===== config.mk =====
export PLATFORM = ihp-sg13g2
export DESIGN_NAME = active_list_recovery_sequencer_flat
export DESIGN_NICKNAME = d
export VERILOG_FILES = /design/src/rtl/active_list_recovery_sequencer_if.sv /design/src/rtl/active_list_recovery_sequencer.sv /design/src/flat_wrapper.sv
export SDC_FILE = /design/constraint.sdc
export NUM_CORES = 1
export LEC_CHECK = 0
export ABC_CLOCK_PERIOD_IN_PS = 2960
export BUFFER_PORTS_ARGS = -buffer_cell sg13g2_buf_2
export CAP_MARGIN = 25
export CORE_AREA = 24 24 87 90
export DETAILED_ROUTE_END_ITERATION = 7
export DIE_AREA = 0 0 111 114
export GPL_ROUTABILITY_DRIVEN = 0
export PLACE_DENSITY = 0.67
export SYNTH_ARGS = -nofsm -noshare
export SYNTH_HDL_FRONTEND = slang
export SYNTH_SLANG_ARGS = --single-unit

===== constraint.sdc =====
create_clock -name clk -period 2.96 [get_ports clk]
set_input_delay 0.296 -clock clk [delete_from_list [all_inputs] [get_ports clk]]
set_output_delay 0.296 -clock clk [all_outputs]
set_load 0.01 [all_outputs]

===== src/rtl/active_list_recovery_sequencer_if.sv =====
// Recovery-manager <-> active-list tail rollback handshake bundle.
// The master side issues the recovery request and the slave side (the sequencer) drives the pops.
interface active_list_recovery_sequencer_if #(
  parameter int unsigned COMMIT_WIDTH   = 2,
  parameter int unsigned AL_ENTRY_NUM   = 64,
  parameter int unsigned AL_COUNT_WIDTH = $clog2(AL_ENTRY_NUM + 1),
  parameter int unsigned POP_NUM_WIDTH  = $clog2(COMMIT_WIDTH + 1)
);
  logic                      recoveryStart;
  logic [AL_COUNT_WIDTH-1:0] recoveryEntryNum;
  logic                      rmtWriteReady;
  logic [POP_NUM_WIDTH-1:0]  popTailNum;
  logic [COMMIT_WIDTH-1:0]   popLaneValid;
  logic                      busy;
  logic                      recoveryDone;
  logic [AL_COUNT_WIDTH-1:0] remainingNum;
  logic                      protocolError;

  modport master (
    output recoveryStart, recoveryEntryNum, rmtWriteReady,
    input  popTailNum, popLaneValid, busy, recoveryDone, remainingNum, protocolError
  );

  modport slave (
    input  recoveryStart, recoveryEntryNum, rmtWriteReady,
    output popTailNum, popLaneValid, busy, recoveryDone, remainingNum, protocolError
  );
endinterface


===== src/rtl/active_list_recovery_sequencer.sv =====
// Rolls back the active-list tail after a misprediction/exception, popping up to
// COMMIT_WIDTH flushed entries per cycle while rename is held stalled.
module active_list_recovery_sequencer #(
  parameter int unsigned COMMIT_WIDTH = 2,
  parameter int unsigned AL_ENTRY_NUM = 64
) (
  input logic                               clk,
  input logic                               rst,
  active_list_recovery_sequencer_if.slave   bus
);
  localparam int unsigned AL_COUNT_WIDTH = $clog2(AL_ENTRY_NUM + 1);
  localparam int unsigned POP_NUM_WIDTH  = $clog2(COMMIT_WIDTH + 1);

  typedef enum logic [1:0] {
    S_IDLE = 2'd0,
    S_WALK = 2'd1,
    S_DONE = 2'd2
  } state_e;

  state_e                    state_q, state_d;
  logic [AL_COUNT_WIDTH-1:0] remaining_q, remaining_d;
  logic                      error_q, error_d;

  logic [POP_NUM_WIDTH-1:0]  pop_num_c;
  logic [COMMIT_WIDTH-1:0]   lane_valid_c;
  logic                      busy_c;
  logic                      done_c;

  // State, remaining count and sticky error register
  always_ff @(posedge clk or negedge rst) begin
    if (!rst) begin
      state_q     <= S_IDLE;
      remaining_q <= '0;
      error_q     <= 1'b0;
    end else begin
      state_q     <= state_d;
      remaining_q <= remaining_d;
      error_q     <= error_d;
    end
  end

  // Next-state and datapath update
  always_comb begin
    state_d     = state_q;
    remaining_d = remaining_q;
    error_d     = error_q;
    case (state_q)
      S_IDLE: begin
        if (bus.recoveryStart) begin
          if (bus.recoveryEntryNum > AL_COUNT_WIDTH'(AL_ENTRY_NUM)) begin
            // Oversized request: flag it but still flush the whole list
            error_d     = 1'b1;
            remaining_d = AL_COUNT_WIDTH'(AL_ENTRY_NUM);
            state_d     = S_WALK;
          end else if (bus.recoveryEntryNum == '0) begin
            state_d = S_DONE;
          end else begin
            remaining_d = bus.recoveryEntryNum;
            state_d     = S_WALK;
          end
        end
      end
      S_WALK: begin
        if (bus.recoveryStart) error_d = 1'b1;
        remaining_d = remaining_q - AL_COUNT_WIDTH'(pop_num_c);
        if (remaining_d == '0) state_d = S_DONE;
      end
      S_DONE: begin
        if (bus.recoveryStart) error_d = 1'b1;
        state_d = S_IDLE;
      end
      default: begin
        state_d     = S_IDLE;
        remaining_d = '0;
      end
    endcase
  end

  // Output decode; pop count follows rmtWriteReady in the same cycle
  always_comb begin
    pop_num_c    = '0;
    lane_valid_c = '0;
    busy_c       = 1'b0;
    done_c       = 1'b0;
    case (state_q)
      S_IDLE: busy_c = bus.recoveryStart;
      S_WALK: begin
        busy_c = 1'b1;
        if (bus.rmtWriteReady) begin
          if (remaining_q < AL_COUNT_WIDTH'(COMMIT_WIDTH)) begin
            pop_num_c = POP_NUM_WIDTH'(remaining_q);
          end else begin
            pop_num_c = POP_NUM_WIDTH'(COMMIT_WIDTH);
          end
        end
      end
      S_DONE: begin
        busy_c = 1'b1;
        done_c = 1'b1;
      end
      default: begin
        busy_c = 1'b0;
      end
    endcase
    for (int unsigned i = 0; i < COMMIT_WIDTH; i++) begin
      lane_valid_c[i] = (POP_NUM_WIDTH'(i) < pop_num_c);
    end
  end

  assign bus.popTailNum    = pop_num_c;
  assign bus.popLaneValid  = lane_valid_c;
  assign bus.busy          = busy_c;
  assign bus.recoveryDone  = done_c;
  assign bus.remainingNum  = remaining_q;
  assign bus.protocolError = error_q;

endmodule


===== src/flat_wrapper.sv =====
// flat-port wrapper written by rule: the top's interface ports become plain ports
module active_list_recovery_sequencer_flat 
#(
  parameter int unsigned COMMIT_WIDTH = 2,
  parameter int unsigned AL_ENTRY_NUM = 64
)
  (clk, rst, bus_recoveryStart, bus_recoveryEntryNum, bus_rmtWriteReady, bus_popTailNum, bus_popLaneValid, bus_busy, bus_recoveryDone, bus_remainingNum, bus_protocolError);
  active_list_recovery_sequencer_if #(.COMMIT_WIDTH(COMMIT_WIDTH), .AL_ENTRY_NUM(AL_ENTRY_NUM)) bus_i ();
  input logic clk;
  input logic rst;
  input wire logic [$bits(bus_i.recoveryStart)-1:0] bus_recoveryStart;
  input wire logic [$bits(bus_i.recoveryEntryNum)-1:0] bus_recoveryEntryNum;
  input wire logic [$bits(bus_i.rmtWriteReady)-1:0] bus_rmtWriteReady;
  output wire logic [$bits(bus_i.popTailNum)-1:0] bus_popTailNum;
  output wire logic [$bits(bus_i.popLaneValid)-1:0] bus_popLaneValid;
  output wire logic [$bits(bus_i.busy)-1:0] bus_busy;
  output wire logic [$bits(bus_i.recoveryDone)-1:0] bus_recoveryDone;
  output wire logic [$bits(bus_i.remainingNum)-1:0] bus_remainingNum;
  output wire logic [$bits(bus_i.protocolError)-1:0] bus_protocolError;
  assign bus_i.recoveryStart = bus_recoveryStart;
  assign bus_i.recoveryEntryNum = bus_recoveryEntryNum;
  assign bus_i.rmtWriteReady = bus_rmtWriteReady;
  assign bus_popTailNum = bus_i.popTailNum;
  assign bus_popLaneValid = bus_i.popLaneValid;
  assign bus_busy = bus_i.busy;
  assign bus_recoveryDone = bus_i.recoveryDone;
  assign bus_remainingNum = bus_i.remainingNum;
  assign bus_protocolError = bus_i.protocolError;
  active_list_recovery_sequencer #(.COMMIT_WIDTH(COMMIT_WIDTH), .AL_ENTRY_NUM(AL_ENTRY_NUM)) u_core (.clk(clk), .rst(rst), .bus(bus_i));
endmodule

After elaboration in Yosys (flattened, before gate mapping)
Cells that the tools add are included.
W data, S select, Z words.
{"block": "word_totals", "n_memories": 0, "ff_bits": 10, "elab_cells": 42, "out_inout_bits": 14, "ramBits": 0, "rom_bits": 0, "latch_bits": 0, "in_bits": 11}
{"block": "op_classes", "eq_ne": 7, "div_mod_pow": 0, "n_mul": 0, "reduce_logical": 8, "n_bitwise": 1, "add_sub_neg": 1, "shifts": 0, "magnitude_cmp": 4, "n_mux": 18}
{"cell": "$mux W7", "count": 3}
{"cell": "$pmux W7 S3", "count": 1}
{"cell": "$logic_not A7 Y1", "count": 2}
{"cell": "$mux W2", "count": 7}
{"cell": "$gt A7 B7 Y1 const B", "count": 1}
{"cell": "$lt A7 B2 Y1 const B", "count": 1}
{"cell": "$sub A7 B2 Y7", "count": 1}
{"cell": "$ne A2 B1 Y1 const B", "count": 3}
{"cell": "$lt A1 B2 Y1 const A", "count": 2}
{"cell": "$mux W1", "count": 4}
{"cell": "$pmux W1 S2", "count": 2}
{"cell": "$pmux W2 S2", "count": 1}
{"cell": "$reduce_and A4 Y1", "count": 1}
{"cell": "$ne A3 B2 Y1 const B", "count": 1}
{"cell": "$reduce_and A3 Y1", "count": 1}
{"cell": "$eq A2 B1 Y1 const B", "count": 1}
{"cell": "$eq A2 B2 Y1 const B", "count": 1}
{"cell": "$logic_not A2 Y1", "count": 1}
{"cell": "$ne A2 B2 Y1 const B", "count": 1}
{"cell": "$reduce_and A2 Y1", "count": 1}
{"cell": "$reduce_bool A2 Y1", "count": 1}
{"cell": "$reduce_or A2 Y1", "count": 1}
{"cell": "$not A1 Y1", "count": 1}

Longest topological paths before layout
{"block": "logic_depth", "ltp_word": 8, "depth_mapped": 6, "ltp_nobuf": 5}

Worst setup path after synthesis
Ideal clock, no wire load.
{"block": "synth_timing", "path_kind": "register to output", "from": "register u_core.remaining_q[1], in the netlist u_core.bus.remainingNum[1]", "to": "output bus_popTailNum[0]", "t_required_ns": 2.664, "slack_ns": 1.753, "n_path_buf": 1, "stages_incl_launch_ff": 5, "arrival_ns": 0.911, "path_cell_list": "dfrbpq_1 > buf_16 > nor4_2 > nor2b_2 > and4_1"}
{"block": "synth_between", "elab_chain_cells": 4}
{"item": "start: declaration", "line": "active_list_recovery_sequencer.sv:21", "text": "logic [AL_COUNT_WIDTH-1:0] remaining_q, remaining_d;"}
{"item": "start signal: assignment", "line": "active_list_recovery_sequencer.sv:37", "text": "remaining_q <= remaining_d;"}
{"item": "$lt A7 B2 Y1", "line": "active_list_recovery_sequencer.sv:90", "text": "if (remaining_q < AL_COUNT_WIDTH'(COMMIT_WIDTH)) begin"}
{"item": "$mux W2", "line": "active_list_recovery_sequencer.sv:90"}
{"item": "$mux W2", "line": "active_list_recovery_sequencer.sv:89", "text": "if (bus.rmtWriteReady) begin"}
{"item": "$mux W2", "line": "active_list_recovery_sequencer.sv:85", "text": "case (state_q)"}
{"item": "end: declaration", "line": "flat_wrapper.sv:14", "text": "output wire logic [$bits(bus_i.popTailNum)-1:0] bus_popTailNum;"}
Every way passes these cells.

Worst setup path in the final report
{"block": "layout_timing", "from": "register u_core.remaining_q[2], in the netlist u_core.bus.remainingNum[2]", "to": "output bus_popTailNum[0]"}
The elaborated chain is that of the path after synthesis.

==> impl_metrics.env <==
export IMPL_cts_resized=0
export IMPL_hold_viol=0
export IMPL_clk_pin_slew_ns=0.06
export IMPL_postPlaceCellArea_sq_um=1519
export IMPL_hold_path_class="reg2reg"
export IMPL_first_iter_violations=53
export IMPL_yosysTopAreaCellShare=0.3493
export IMPL_grt_max_degree=9
export IMPL_crit_reg2reg_launch="u_core.bus.remainingNum[2]$_DFFE_PN0P_"
export IMPL_routed_wl_um=3192
export IMPL_startpoint_type="flip-flop"
export IMPL_ys_seq_elements=10
export IMPL_setup_viol=0
export IMPL_multi_input_area_sq_um=738.5
export IMPL_whs_path_depth=1
export IMPL_synthCells=95
export IMPL_fmax_ghz=0.6717
export IMPL_std_cell_rows=16
export IMPL_fin_tns_setup_ns=0
export IMPL_reg2reg_slack_ns=1.81
export IMPL_ys_types=26
export IMPL_tightest_slew_ns=0.2510
export IMPL_grtUsageTotal=0.03763
export IMPL_synth_nets=106
export IMPL_post_dp_hpwl_um=2706
export IMPL_power_density_nw_per_um2=435.9
export IMPL_period_needed_ns=1.489
export IMPL_grt_overflow_total=0
export IMPL_fillerInstances=260
export IMPL_fin_hold_ws_ns=0.2969
export IMPL_crit_buf_inv=1
export IMPL_post_route_period_util=0.5030
export IMPL_clock_sinks=10
export IMPL_die_h_um=114
export IMPL_taps=0
export IMPL_crit_fanout=7
export IMPL_clk_path_buf_depth=2
export IMPL_wl_metal4_um=128
export IMPL_syn_area_per_cell_sq_um=14.76
export IMPL_r2r_cells=5
export IMPL_skew_ns=0.009582
export IMPL_nets=136
export IMPL_antenna_found_initial=0
export IMPL_drv_fanout=0
export IMPL_netlist_area_sq_um=1403
export IMPL_grt_pass1_wl_um=5083
export IMPL_syn2layout_area_growth_pct=10.22
export IMPL_slowest_delay_ns=0.27
export IMPL_ioPinCount=25
export IMPL_final_layout_size_suffix_gt1_frac=0.2602
export IMPL_cp_required_ns=2.66
export IMPL_seqCellArea_sq_um=489.9
export IMPL_power_leakage_nw=144.2
export IMPL_ant_nets=0
export IMPL_dieArea_sq_um=12650
export IMPL_synthTopCellsByCount="o21ai_1 (13), a21oi_1 (11), dfrbpq_1 (10)"
export IMPL_max_slew_margin_rel=0.8999
export IMPL_critical_path_class="reg2out"
export IMPL_wl_metal3_um=1478
export IMPL_hold_end="u_core.bus.protocolError$_DFFE_PN0P_"
export IMPL_cp_arrival_ns=1.19
export IMPL_firstDrtPassIters=4
export IMPL_start_util=0.3688
export IMPL_chipWidth_um=111
export IMPL_core_area_sq_um=3803
export IMPL_synth_most_common_cell="o21ai_1"
export IMPL_ys_warn_count=1
export IMPL_synth_main_ff_cell="dfrbpq_1"
export IMPL_critPathSlowestCell="nor4_2"
export IMPL_drc=0
export IMPL_yosysTopAreaCell="dfrbpq_1"
export IMPL_vias=772
export IMPL_antenna_cells=0
export IMPL_metal2Wirelength_um=1584
export IMPL_drv_slew=0
export IMPL_io_buffer_count=24
export IMPL_htreeDepth=1
export IMPL_crit_family="simple AND/OR/NAND/NOR gates"
export IMPL_ir_drop_v=0.006118
export IMPL_root_buffer="buf_2"
export IMPL_via_per_inst=6.276
export IMPL_wl_per_cell_um=25.95
export IMPL_stdcell_area_sq_um=1546
export IMPL_grt_pass1_vias=810
export IMPL_status="finished, final reports clean"
export IMPL_numCtsBuffers=3
export IMPL_ys_top_cells_by_area="dfrbpq_1 (35%), o21ai_1 (8.4%), a21oi_1 (7.1%)"
export IMPL_worstPathCellList="nor4_2 > nor2b_2 > and4_1 > buf_2"
export IMPL_finalCoreUtilization=0.4065
export IMPL_cts_tree="done"
export IMPL_drv_cap=0
export IMPL_ys_seq_area_frac=0.3493
export IMPL_end_kind="output pin"
export IMPL_postCtsSetupRepairBufs=0
export IMPL_worstSkewPairLatency_ns=0.17
export IMPL_hold_path_startpoint="u_core.bus.protocolError$_DFFE_PN0P_"
export IMPL_ctsHoldBuffers=0
export IMPL_rsz0062_at_grt="no"
export IMPL_worstReg2RegEnd="u_core.bus.remainingNum[2]$_DFFE_PN0P_"
[worst reg2reg max path: stages (launching register included)]
cell,delay [ns]
dfrbpq_1,0.24
nor4_2,0.27
nor2b_2,0.24
nor3_1,0.10
nor3_1,0.13
a221oi_1,0.06
[through the flow]
stage / instances / total power [mW] / setup slack [ns]
5_1_grt: 123 / 0.7300 / 1.347
6_report: 123 / 0.6739 / 1.471
2_1_floorplan: 95 / 0.5674 / 1.753
3_3_place_gp: 120 / 0.6174 / 1.542
3_5_place_dp: 120 / 0.6284 / 1.511
4_1_cts: 123 / 0.6763 / 1.447
[report_power, final]
| group | internal [mW] | switching (mW) | total [mW] |
|---|---|---|---|
| sequential | 0.255 | 0.0388 | 0.294 |
| combinational | 0.138 | 0.193 | 0.331 |
| clock | 0.0202 | 0.0290 | 0.0493 |
[worst max path at each step]
stage | cells after the start | from | endpoint | slack [ns]
finish | 4 | u_core.bus.remainingNum[2]$_DFFE_PN0P_ | bus_popTailNum[0] | 1.47
floorplan | 4 | u_core.bus.remainingNum[1]$_DFFE_PN0P_ | bus_popTailNum[0] | 1.75
detailed placement | 7 | bus_recoveryEntryNum[4] | u_core.bus.remainingNum[2]$_DFFE_PN0P_ | 1.51
global placement | 7 | bus_recoveryEntryNum[4] | u_core.bus.remainingNum[2]$_DFFE_PN0P_ | 1.54
CTS | 4 | u_core.bus.remainingNum[2]$_DFFE_PN0P_ | bus_popTailNum[0] | 1.45
global route | 4 | u_core.bus.remainingNum[2]$_DFFE_PN0P_ | bus_popTailNum[0] | 1.35
[logic make-up (layout without fill, tap and decap cells)]
kind of cell	Yosys count	count (layout)	synth area share
XOR/XNOR	1	1	0.01035
buffers and inverters	10	38	0.1242
AND/OR/NAND/NOR	44	44	0.3092
flip-flops	10	10	0.3493
AO/OA/AOI/OAI	30	30	0.2069
[cell type report]
cell class              instances  area share
flip-flops and latches         10      0.3169
repair buffers                 31      0.1737
inverters                       4     0.01408
clock buffers                   3     0.01761
multi-input cells              75      0.4777
[layout by cell type (no fill, tap or decap)]
master,netlist,routed
nand2b_1,4,4
nor2b_2,1,1
or4_1,2,2
o21ai_1,13,13
a22oi_1,4,4
buf_2,0,27
nand3b_1,1,1
xnor2_1,1,1
nand2_1,5,5
nor4_2,1,1
or2_2,1,1
buf_1,2,7
nor2_1,6,6
and2_1,1,1
nand3_1,4,4
a221oi_1,1,1
and3_1,1,1
inv_1,4,4
nor3_1,9,9
a21oi_2,1,1
nor3_2,1,1
dfrbpq_1,10,10
a21oi_1,11,11
nor2b_1,5,5
and4_1,2,2
[metal layers]
layer   part of all wire  global-route usage  vias to the layer above
Metal5                 0                   0                        -
Metal4             0.040            0.002700                        0
Metal3              0.46             0.05968                       21
Metal2              0.50             0.09294                      345
Metal1                 -                   -                      406
[registers in the layout, summed over array words and instances (netlist names)]
| register | flops |
|---|---|
| u_core.state_q | 2 |
| u_core.bus.protocolError | 1 |
| u_core.bus.remainingNum | 7 |
No activity file was read; power rests on OpenSTA's default activity.
